==> config.mk <==
export PLATFORM = ihp-sg13g2
export DESIGN_NAME = ntt_pass_sequencer_flat
export DESIGN_NICKNAME = d
export VERILOG_FILES = /design/src/rtl/ntt_seq_pkg.sv /design/src/rtl/ntt_pass_sequencer_if.sv /design/src/rtl/ntt_delay_line.sv /design/src/rtl/ntt_pass_sequencer.sv /design/src/flat_wrapper.sv
export SDC_FILE = /design/constraint.sdc
export NUM_CORES = 1
export LEC_CHECK = 0
export BUFFER_PORTS_ARGS = -buffer_cell sg13g2_buf_4
export CORE_MARGIN = 17
export CORE_UTILIZATION = 54
export DETAILED_ROUTE_END_ITERATION = 12
export PLACE_DENSITY = 0.84
export SKIP_CTS_REPAIR_TIMING = 1
export SLEW_MARGIN = 20
export SYNTH_ARGS = -nofsm -noshare
export SYNTH_HDL_FRONTEND = slang
export SYNTH_SLANG_ARGS = --single-unit
==> constraint.sdc <==
create_clock -name clk -period 1.8 [get_ports clk]
set_input_delay 0.18 -clock clk [delete_from_list [all_inputs] [get_ports clk]]
set_output_delay 0.18 -clock clk [all_outputs]
set_load 0.02 [all_outputs]
==> src/rtl/ntt_seq_pkg.sv <==
// Shared types and width helpers for the NTT pass sequencer.
// Sizes that every file needs are derived here so that they cannot drift apart.
package ntt_seq_pkg;

    typedef enum logic [2:0] {
        IDLE,
        CHECK,
        ISSUE,
        DRAIN,
        SCALE,
        FIN
    } state_e;

    function automatic int widx_width(input int lut_size);
        return (lut_size > 1) ? $clog2(lut_size) : 1;
    endfunction

    // The counter must be able to hold RD_LAT+BF_LAT rows in flight at once.
    function automatic int infl_width(input int rd_lat, input int bf_lat);
        return $clog2(rd_lat + bf_lat + 1);
    endfunction

endpackage

==> src/rtl/ntt_pass_sequencer_if.sv <==
// Configuration, memory-read, array-tag and write-back signals of the pass sequencer.
// The sequencer drives through the master modport; its environment uses slave.
interface ntt_pass_sequencer_if #(
    parameter int ADDR_W   = 8,
    parameter int LUT_SIZE = 1360,
    parameter int STG_W    = 5
) ();
    import ntt_seq_pkg::*;

    localparam int WIDX_W = widx_width(LUT_SIZE);

    logic              start;
    logic [STG_W-1:0]  n_stages;
    logic [ADDR_W:0]   n_rows;
    logic [WIDX_W-1:0] w_base;
    logic              scale_en;
    logic [WIDX_W-1:0] scale_idx;
    logic              scale_swap;
    logic              hold;

    logic              rd_en;
    logic [ADDR_W-1:0] rd_addr;
    logic              mode;
    logic              swap;
    logic [WIDX_W-1:0] w_idx;
    logic              wr_en;
    logic [ADDR_W-1:0] wr_addr;
    logic              busy;
    logic              done;
    logic              err;

    modport master (
        input  start, n_stages, n_rows, w_base, scale_en, scale_idx, scale_swap, hold,
        output rd_en, rd_addr, mode, swap, w_idx, wr_en, wr_addr, busy, done, err
    );

    modport slave (
        output start, n_stages, n_rows, w_base, scale_en, scale_idx, scale_swap, hold,
        input  rd_en, rd_addr, mode, swap, w_idx, wr_en, wr_addr, busy, done, err
    );

endinterface

==> src/rtl/ntt_delay_line.sv <==
// Fixed-depth shift register carrying a valid bit alongside a W-bit payload.
// Used to align array tags and write-back rows with the issued reads.
module ntt_delay_line #(
    parameter int DEPTH = 1,
    parameter int W     = 1
) (
    input  logic         clk,
    input  logic         rst_n,
    input  logic         valid_i,
    input  logic [W-1:0] data_i,
    output logic         valid_o,
    output logic [W-1:0] data_o
);

    logic [DEPTH-1:0] vld_q;
    logic [W-1:0]     dat_q [DEPTH];

    always_ff @(posedge clk or negedge rst_n) begin
        if (!rst_n) begin
            vld_q <= '0;
            // NOTE: payload stages are cleared too, so every output reads 0 straight out of reset.
            for (int i = 0; i < DEPTH; i++) begin
                dat_q[i] <= '0;
            end
        end else begin
            // NOTE: non-blocking updates make each stage take its neighbour's old value,
            // which is exactly one cycle of delay per stage.
            vld_q[0] <= valid_i;
            dat_q[0] <= data_i;
            for (int i = 1; i < DEPTH; i++) begin
                vld_q[i] <= vld_q[i-1];
                dat_q[i] <= dat_q[i-1];
            end
        end
    end

    assign valid_o = vld_q[DEPTH-1];
    assign data_o  = dat_q[DEPTH-1];

endmodule

==> src/rtl/ntt_pass_sequencer.sv <==
// Walks the coefficient memory stage by stage for the butterfly array, tags each row,
// strobes write-back when the array output emerges, and drains between in-place passes.
module ntt_pass_sequencer
    import ntt_seq_pkg::*;
#(
    parameter int ADDR_W   = 8,
    parameter int LUT_SIZE = 1360,
    parameter int RD_LAT   = 1,
    parameter int BF_LAT   = 4,
    parameter int STG_W    = 5
) (
    input logic                  clk,
    input logic                  reset,
    ntt_pass_sequencer_if.master bus
);

    localparam int WIDX_W = widx_width(LUT_SIZE);
    localparam int INFL_W = infl_width(RD_LAT, BF_LAT);
    localparam int TAG_W  = WIDX_W + 2;
    localparam int PROD_W = STG_W + ADDR_W + 1;
    localparam int CHK_W  = ((PROD_W > WIDX_W) ? PROD_W : WIDX_W) + 1;

    state_e            state_q, state_d;
    logic [STG_W-1:0]  stage_q, stage_d;
    logic [ADDR_W-1:0] row_q, row_d;
    logic [WIDX_W-1:0] w_acc_q, w_acc_d;
    logic              scale_done_q, scale_done_d;
    logic [INFL_W-1:0] infl_q, infl_d;
    logic [TAG_W-1:0]  tag_last_q;

    logic [STG_W-1:0]  n_stages_q;
    logic [ADDR_W:0]   n_rows_q;
    logic [WIDX_W-1:0] w_base_q;
    logic              scale_en_q;
    logic [WIDX_W-1:0] scale_idx_q;
    logic              scale_swap_q;

    logic              cfg_ld;
    logic              cfg_bad;
    logic              no_work;
    logic              last_row;
    logic [STG_W:0]    stage_nxt;
    logic [CHK_W-1:0]  work_end;

    logic              issue;
    logic              tag_mode;
    logic              tag_swap;
    logic [WIDX_W-1:0] tag_widx;
    logic              tag_v;
    logic [TAG_W-1:0]  tag_out;
    logic [TAG_W-1:0]  tag_cur;
    logic              wr_v;
    logic [ADDR_W-1:0] wr_row;
    logic              busy;
    logic              done;
    logic              err;

    assign cfg_ld    = (state_q == IDLE) && bus.start;
    // Full-width sum, so an oversized request can never wrap past the table end.
    assign work_end  = CHK_W'(w_base_q) + CHK_W'(n_stages_q) * CHK_W'(n_rows_q);
    assign cfg_bad   = (work_end > CHK_W'(LUT_SIZE)) ||
                       (scale_en_q && (CHK_W'(scale_idx_q) >= CHK_W'(LUT_SIZE)));
    assign no_work   = (n_rows_q == '0) || ((n_stages_q == '0) && !scale_en_q);
    assign last_row  = ({1'b0, row_q} == (n_rows_q - 1'b1));
    assign stage_nxt = {1'b0, stage_q} + 1'b1;

    always_comb begin
        // NOTE: every signal gets its default before the case, so no path can infer a latch.
        state_d      = state_q;
        stage_d      = stage_q;
        row_d        = row_q;
        w_acc_d      = w_acc_q;
        scale_done_d = scale_done_q;
        issue        = 1'b0;
        tag_mode     = 1'b0;
        tag_swap     = 1'b0;
        tag_widx     = w_acc_q;
        busy         = 1'b0;
        done         = 1'b0;
        err          = 1'b0;

        unique case (state_q)
            IDLE: begin
                if (bus.start) begin
                    state_d = CHECK;
                end
            end
            CHECK: begin
                busy         = 1'b1;
                stage_d      = '0;
                row_d        = '0;
                w_acc_d      = w_base_q;
                scale_done_d = 1'b0;
                if (cfg_bad) begin
                    err     = 1'b1;
                    busy    = 1'b0;
                    state_d = IDLE;
                end else if (no_work) begin
                    state_d = FIN;
                end else if (n_stages_q == '0) begin
                    state_d = SCALE;
                end else begin
                    state_d = ISSUE;
                end
            end
            ISSUE, SCALE: begin
                busy = 1'b1;
                if (state_q == SCALE) begin
                    tag_mode = 1'b1;
                    tag_swap = scale_swap_q;
                    tag_widx = scale_idx_q;
                end
                if (!bus.hold) begin
                    issue = 1'b1;
                    row_d = row_q + 1'b1;
                    if (state_q == ISSUE) begin
                        w_acc_d = w_acc_q + 1'b1;
                    end
                    if (last_row) begin
                        row_d   = '0;
                        state_d = DRAIN;
                        if (state_q == SCALE) begin
                            scale_done_d = 1'b1;
                        end
                    end
                end
            end
            DRAIN: begin
                busy = 1'b1;
                if (infl_q == '0) begin
                    if (stage_nxt < {1'b0, n_stages_q} && !scale_done_q) begin
                        stage_d = stage_nxt[STG_W-1:0];
                        state_d = ISSUE;
                    end else if (scale_en_q && !scale_done_q) begin
                        state_d = SCALE;
                    end else begin
                        state_d = FIN;
                    end
                end
            end
            FIN: begin
                done    = 1'b1;
                state_d = IDLE;
            end
            default: begin
                state_d = IDLE;
            end
        endcase
    end

    always_comb begin
        unique case ({issue, wr_v})
            2'b10:   infl_d = infl_q + 1'b1;
            2'b01:   infl_d = infl_q - 1'b1;
            default: infl_d = infl_q;
        endcase
    end

    always_ff @(posedge clk or negedge reset) begin
        if (!reset) begin
            state_q      <= IDLE;
            stage_q      <= '0;
            row_q        <= '0;
            w_acc_q      <= '0;
            scale_done_q <= 1'b0;
            infl_q       <= '0;
            tag_last_q   <= '0;
            n_stages_q   <= '0;
            n_rows_q     <= '0;
            w_base_q     <= '0;
            scale_en_q   <= 1'b0;
            scale_idx_q  <= '0;
            scale_swap_q <= 1'b0;
        end else begin
            state_q      <= state_d;
            stage_q      <= stage_d;
            row_q        <= row_d;
            w_acc_q      <= w_acc_d;
            scale_done_q <= scale_done_d;
            infl_q       <= infl_d;
            if (tag_v) begin
                tag_last_q <= tag_out;
            end
            if (cfg_ld) begin
                n_stages_q   <= bus.n_stages;
                n_rows_q     <= bus.n_rows;
                w_base_q     <= bus.w_base;
                scale_en_q   <= bus.scale_en;
                scale_idx_q  <= bus.scale_idx;
                scale_swap_q <= bus.scale_swap;
            end
        end
    end

    ntt_delay_line #(
        .DEPTH (RD_LAT),
        .W     (TAG_W)
    ) u_tag_dly (
        .clk     (clk),
        .rst_n   (reset),
        .valid_i (issue),
        .data_i  ({tag_mode, tag_swap, tag_widx}),
        .valid_o (tag_v),
        .data_o  (tag_out)
    );

    ntt_delay_line #(
        .DEPTH (RD_LAT + BF_LAT),
        .W     (ADDR_W)
    ) u_wr_dly (
        .clk     (clk),
        .rst_n   (reset),
        .valid_i (issue),
        .data_i  (row_q),
        .valid_o (wr_v),
        .data_o  (wr_row)
    );

    // Tags hold their last presented value between issues.
    assign tag_cur     = tag_v ? tag_out : tag_last_q;

    assign bus.rd_en   = issue;
    assign bus.rd_addr = row_q;
    assign bus.mode    = tag_cur[TAG_W-1];
    assign bus.swap    = tag_cur[TAG_W-2];
    assign bus.w_idx   = tag_cur[WIDX_W-1:0];
    assign bus.wr_en   = wr_v;
    assign bus.wr_addr = wr_row;
    assign bus.busy    = busy;
    assign bus.done    = done;
    assign bus.err     = err;

endmodule

==> src/flat_wrapper.sv <==
// flat-port wrapper written by rule: the top's interface ports become plain ports
module ntt_pass_sequencer_flat import ntt_seq_pkg::*;
#(
    parameter int ADDR_W   = 8,
    parameter int LUT_SIZE = 1360,
    parameter int RD_LAT   = 1,
    parameter int BF_LAT   = 4,
    parameter int STG_W    = 5
)
  (clk, reset, bus_start, bus_n_stages, bus_n_rows, bus_w_base, bus_scale_en, bus_scale_idx, bus_scale_swap, bus_hold, bus_rd_en, bus_rd_addr, bus_mode, bus_swap, bus_w_idx, bus_wr_en, bus_wr_addr, bus_busy, bus_done, bus_err);
  ntt_pass_sequencer_if #(.ADDR_W(ADDR_W), .LUT_SIZE(LUT_SIZE), .STG_W(STG_W)) bus_i ();
  input logic clk;
  input logic reset;
  input wire logic [$bits(bus_i.start)-1:0] bus_start;
  input wire logic [$bits(bus_i.n_stages)-1:0] bus_n_stages;
  input wire logic [$bits(bus_i.n_rows)-1:0] bus_n_rows;
  input wire logic [$bits(bus_i.w_base)-1:0] bus_w_base;
  input wire logic [$bits(bus_i.scale_en)-1:0] bus_scale_en;
  input wire logic [$bits(bus_i.scale_idx)-1:0] bus_scale_idx;
  input wire logic [$bits(bus_i.scale_swap)-1:0] bus_scale_swap;
  input wire logic [$bits(bus_i.hold)-1:0] bus_hold;
  output wire logic [$bits(bus_i.rd_en)-1:0] bus_rd_en;
  output wire logic [$bits(bus_i.rd_addr)-1:0] bus_rd_addr;
  output wire logic [$bits(bus_i.mode)-1:0] bus_mode;
  output wire logic [$bits(bus_i.swap)-1:0] bus_swap;
  output wire logic [$bits(bus_i.w_idx)-1:0] bus_w_idx;
  output wire logic [$bits(bus_i.wr_en)-1:0] bus_wr_en;
  output wire logic [$bits(bus_i.wr_addr)-1:0] bus_wr_addr;
  output wire logic [$bits(bus_i.busy)-1:0] bus_busy;
  output wire logic [$bits(bus_i.done)-1:0] bus_done;
  output wire logic [$bits(bus_i.err)-1:0] bus_err;
  assign bus_i.start = bus_start;
  assign bus_i.n_stages = bus_n_stages;
  assign bus_i.n_rows = bus_n_rows;
  assign bus_i.w_base = bus_w_base;
  assign bus_i.scale_en = bus_scale_en;
  assign bus_i.scale_idx = bus_scale_idx;
  assign bus_i.scale_swap = bus_scale_swap;
  assign bus_i.hold = bus_hold;
  assign bus_rd_en = bus_i.rd_en;
  assign bus_rd_addr = bus_i.rd_addr;
  assign bus_mode = bus_i.mode;
  assign bus_swap = bus_i.swap;
  assign bus_w_idx = bus_i.w_idx;
  assign bus_wr_en = bus_i.wr_en;
  assign bus_wr_addr = bus_i.wr_addr;
  assign bus_busy = bus_i.busy;
  assign bus_done = bus_i.done;
  assign bus_err = bus_i.err;
  ntt_pass_sequencer #(.ADDR_W(ADDR_W), .LUT_SIZE(LUT_SIZE), .RD_LAT(RD_LAT), .BF_LAT(BF_LAT), .STG_W(STG_W)) u_core (.clk(clk), .reset(reset), .bus(bus_i));
endmodule
==> metrics.txt <==
# TYPE chip_impl_metric gauge
chip_impl_metric{name="die_y",unit="microns"} 196
chip_impl_metric{name="yosysUniqueCellTypes",unit=""} 35
chip_impl_metric{name="grt_first_pass_wirelength",unit="mm"} 45.4
chip_impl_info{name="tritoncts",value="built"} 1
chip_impl_info{name="dominantRegCellSynth",value="sg13g2_dfrbpq_1"} 1
chip_impl_metric{name="post-route-util",unit=""} 0.725
chip_impl_metric{name="skew",unit="ns"} 0.00746
chip_impl_metric{name="timing.final.hold_violations",unit=""} 0
chip_impl_metric{name="maximum_number_of_pins_on_one_net_before_global_route_repair",unit=""} 17
chip_impl_metric{name="fin_nets",unit=""} 1168
chip_impl_metric{name="final.period_utilization",unit=""} 1.45
chip_impl_metric{name="synthesized_area_per_cell",unit="sq um"} 17.3
chip_impl_metric{name="drcViolationCount",unit=""} 0
chip_impl_metric{name="global_route.overflow_total",unit=""} 0
chip_impl_metric{name="clock_sinks",unit=""} 140
chip_impl_metric{name="number_of_global_route_vias_before_repair",unit=""} 6718
chip_impl_metric{name="ant_nets",unit=""} 0
chip_impl_metric{name="number_of_buffers_on_the_longest_clock_path",unit=""} 3
chip_impl_info{name="outcome",value="complete, but fails checks"} 1
chip_impl_metric{name="core-area",unit="sq um"} 25600
chip_impl_metric{name="drive_above_1_share",unit=""} 0.183
chip_impl_metric{name="post_detail_place_hpwl",unit="mm"} 20.2
chip_impl_info{name="critical_path.startpoint_type",value="register"} 1
chip_impl_info{name="hold_path.class",value="primary input to register"} 1
chip_impl_metric{name="yosys_register_bits",unit=""} 140
chip_impl_metric{name="wl_per_cell",unit="microns"} 27.3
chip_impl_metric{name="layout_setup_ws",unit="ns"} -0.818
chip_impl_metric{name="detailroute.via_count",unit=""} 7259
chip_impl_metric{name="max-cap-violations",unit=""} 0
chip_impl_metric{name="max_freq",unit="MHz"} 382
chip_impl_metric{name="area_growth_syn_to_layout",unit="%"} 31.1
chip_impl_metric{name="drt_first_pass_iters",unit=""} 4
chip_impl_metric{name="via_per_inst",unit=""} 6.39
chip_impl_info{name="violations",value="fanout limit, setup timing"} 1
chip_impl_metric{name="clock_tree.htree_level_count",unit=""} 5
chip_impl_metric{name="horizontal_die_dimension",unit="microns"} 196
chip_impl_metric{name="syn-instance-count",unit=""} 817
chip_impl_metric{name="r2r_setup_slack",unit="ns"} -0.46
chip_impl_metric{name="floorplan.die_area",unit="sq um"} 38400
chip_impl_metric{name="path_max_fanout",unit=""} 8
chip_impl_metric{name="count_of_buffers_inserted_at_the_top_level_ports",unit=""} 75
chip_impl_metric{name="fanout_violations",unit=""} 1
chip_impl_info{name="crit_family",value="buffers and inverters"} 1
chip_impl_info{name="ctsRootBufferMaster",value="sg13g2_buf_8"} 1
chip_impl_metric{name="layout_min_cycle_time",unit="ns"} 2.62
chip_impl_metric{name="least_margin_pin_slew",unit="ns"} 0.245
chip_impl_metric{name="reg2reg_depth",unit=""} 17
chip_impl_metric{name="floorplan.io_pins",unit=""} 76
chip_impl_metric{name="fin_tns_setup",unit="ns"} -3.92
chip_impl_metric{name="worst_ep_arrival_time",unit="ns"} 2.44
chip_impl_metric{name="setup-violations-final",unit=""} 15
chip_impl_metric{name="antennaDiodeCount",unit=""} 0
chip_impl_metric{name="tritoncts.num_buffers",unit=""} 49
chip_impl_metric{name="cts.reportedPaths.clkPinSlew",unit="ns"} 0.03
chip_impl_info{name="crit_path_cell_trace",value="buf_4, nand2_1, xor2_1, buf_2, xnor2_1, mux2_2, o21ai_1, nand3_1, and2_1, nor4_2, a221oi_1, buf_1, a21oi_2, buf_8"} 1
chip_impl_metric{name="grt_use_total",unit=""} 0.101
chip_impl_metric{name="gp_routability_congestion",unit=""} 0.477
chip_impl_info{name="setup_repair_after_global_routing_missed_its_margin",value="true"} 1
chip_impl_metric{name="timing.slew.headroom",unit=""} 0.902
chip_impl_metric{name="synthesized_area",unit="sq um"} 14200
chip_impl_metric{name="multi_input_combinational_cell_area",unit="sq um"} 6440
chip_impl_metric{name="tap-cell-count",unit=""} 0
chip_impl_metric{name="synth.net_count",unit=""} 859
chip_impl_info{name="slowest_stage",value="sg13g2_mux2_2"} 1
chip_impl_metric{name="required",unit="ns"} 1.62
chip_impl_metric{name="yosysSeqAreaShare",unit=""} 0.485
chip_impl_metric{name="grt_antenna_before_repair",unit=""} 0
chip_impl_metric{name="worstSkewPairLatency",unit="ns"} 0.37
chip_impl_metric{name="drtIter0Drc",unit=""} 492
chip_impl_metric{name="critical_path.max_stage_delay",unit="ns"} 0.22
chip_impl_metric{name="ys.warnings.count",unit=""} 1
chip_impl_metric{name="worstHoldPathCells",unit=""} 2
chip_impl_metric{name="critical_path.n_buffers_inverters",unit=""} 4
chip_impl_info{name="setup.worst_path.class",value="register to output pin"} 1
chip_impl_metric{name="fillers",unit=""} 1008
chip_impl_metric{name="slew_violations",unit=""} 0
chip_impl_metric{name="drt-total-wl",unit="mm"} 31.0
chip_impl_metric{name="initial_core_util",unit=""} 0.553
chip_impl_metric{name="rows",unit=""} 42
chip_impl_metric{name="cp_num_cells",unit=""} 14
chip_impl_info{name="worstSetupEndpointType",value="output pin"} 1
chip_impl_metric{name="layout.area.seq",unit="sq um"} 6880
[state kept, by name, summed over array words and instances, names as in the netlist]
register,count
u_core.tag_last_q,13
u_core.bus.rd_addr,8
u_core.u_wr_dly.data_o,8
u_core.scale_done_q,1
u_core.stage_q,5
u_core.n_rows_q,9
u_core.scale_en_q,1
u_core.w_base_q,11
u_core.infl_q,3
u_core.scale_swap_q,1
u_core.n_stages_q,5
u_core.state_q,3
u_core.u_wr_dly.dat_q,32
u_core.u_tag_dly.data_o,13
u_core.u_wr_dly.vld_q,5
u_core.scale_idx_q,11
u_core.w_acc_q,11
[metrics by stage]
stage	hold WS [ns]	std cells	setup slack, ns	instance area [sq um]
5_1_grt	0.00245	1136	-1.01	18600
2_1_floorplan	0.184	817	-0.259	14200
3_3_place_gp	0.184	1032	-0.385	16100
3_5_place_dp	0.184	1032	-0.460	16100
4_1_cts	-0.0124	1093	-0.884	17700
6_report	0.0225	1136	-0.818	18600
[layout make-up]
class,instances,share of cell area
Multi-Input combinational cell,585,0.347
Inverter,18,0.00528
Timing Repair Buffer,332,0.192
Clock buffer,49,0.0811
Clock inverter,12,0.00352
Sequential cell,140,0.371
[synthesized netlist by cell type (5+ instances only)]
master,instances,share of area
sg13g2_nand2_1,85,0.044
sg13g2_a21o_1,15,0.013
sg13g2_inv_1,18,0.0069
sg13g2_a21oi_1,38,0.024
sg13g2_nor2b_1,10,0.0064
sg13g2_nor2_1,47,0.024
sg13g2_or2_1,14,0.0090
sg13g2_nand4_1,9,0.0069
sg13g2_a22oi_1,23,0.018
sg13g2_buf_4,12,0.012
sg13g2_nor3_1,10,0.0064
sg13g2_nand3b_1,8,0.0072
sg13g2_dfrbpq_1,140,0.48
sg13g2_and4_1,5,0.0051
sg13g2_buf_2,8,0.0051
sg13g2_nor4_1,8,0.0062
sg13g2_nand3_1,21,0.013
sg13g2_xor2_1,21,0.022
sg13g2_mux2_1,62,0.080
sg13g2_xnor2_1,50,0.051
sg13g2_nand2b_1,24,0.015
sg13g2_nand2_2,9,0.0069
sg13g2_and2_1,19,0.012
sg13g2_buf_1,46,0.024
sg13g2_a221oi_1,11,0.011
sg13g2_o21ai_1,83,0.053
[cell usage in the layout, fill, tap and decap left out, types with 30 or more instances in the layout]
master,Yosys,routed
sg13g2_a21oi_1,38,36
sg13g2_o21ai_1,83,83
sg13g2_dlygate4sd3_1,0,33
sg13g2_buf_4,12,80
sg13g2_xnor2_1,50,50
sg13g2_nand2_1,85,84
sg13g2_mux2_1,62,62
sg13g2_inv_1,18,30
sg13g2_dfrbpq_1,140,130
sg13g2_nor2_1,47,41
sg13g2_buf_1,46,183
sg13g2_buf_8,4,45
[logic make-up after synthesis]
logic type	Yosys count	share of synthesized area
and+or+nand+nor	281	0.174
AOI/OAI and AO/OA	170	0.120
DFF	140	0.485
buffers and inverters	92	0.0674
xor gates and xnor gates	71	0.0728
muxes	63	0.0809
[routing by layer]
| metal | vias up | GRT usage | wire, microns |
|---|---|---|---|
| Metal3 | 336 | 0.139 | 11700 |
| Metal1 | 3550 | - | - |
| Metal2 | 3369 | 0.274 | 17300 |
| Metal5 | - | 0 | 12 |
| Metal4 | 4 | 0.00670 | 2050 |
[worst paths after layout]
path,start,endpoint
min in group asynchronous,reset,u_core.state_q[0]$_DFFE_PN0P_
hold / removal,bus_w_base[1],u_core.w_base_q[1]$_DFFE_PN0P_
setup / recovery,u_core.n_stages_q[3]$_DFFE_PN0P_,bus_err
hold reg to reg,u_core.u_wr_dly.dat_q[23]$_DFF_PN0_,u_core.u_wr_dly.dat_q[15]$_DFF_PN0_
setup reg to reg,u_core.n_stages_q[3]$_DFFE_PN0P_,u_core.state_q[0]$_DFFE_PN0P_
max in group asynchronous,reset,u_core.tag_last_q[9]$_DFF_PN0_
Power is left out: the tool's default activity adds up to more than one toggle a clock period on the data nets, which glitch-free logic cannot reach.
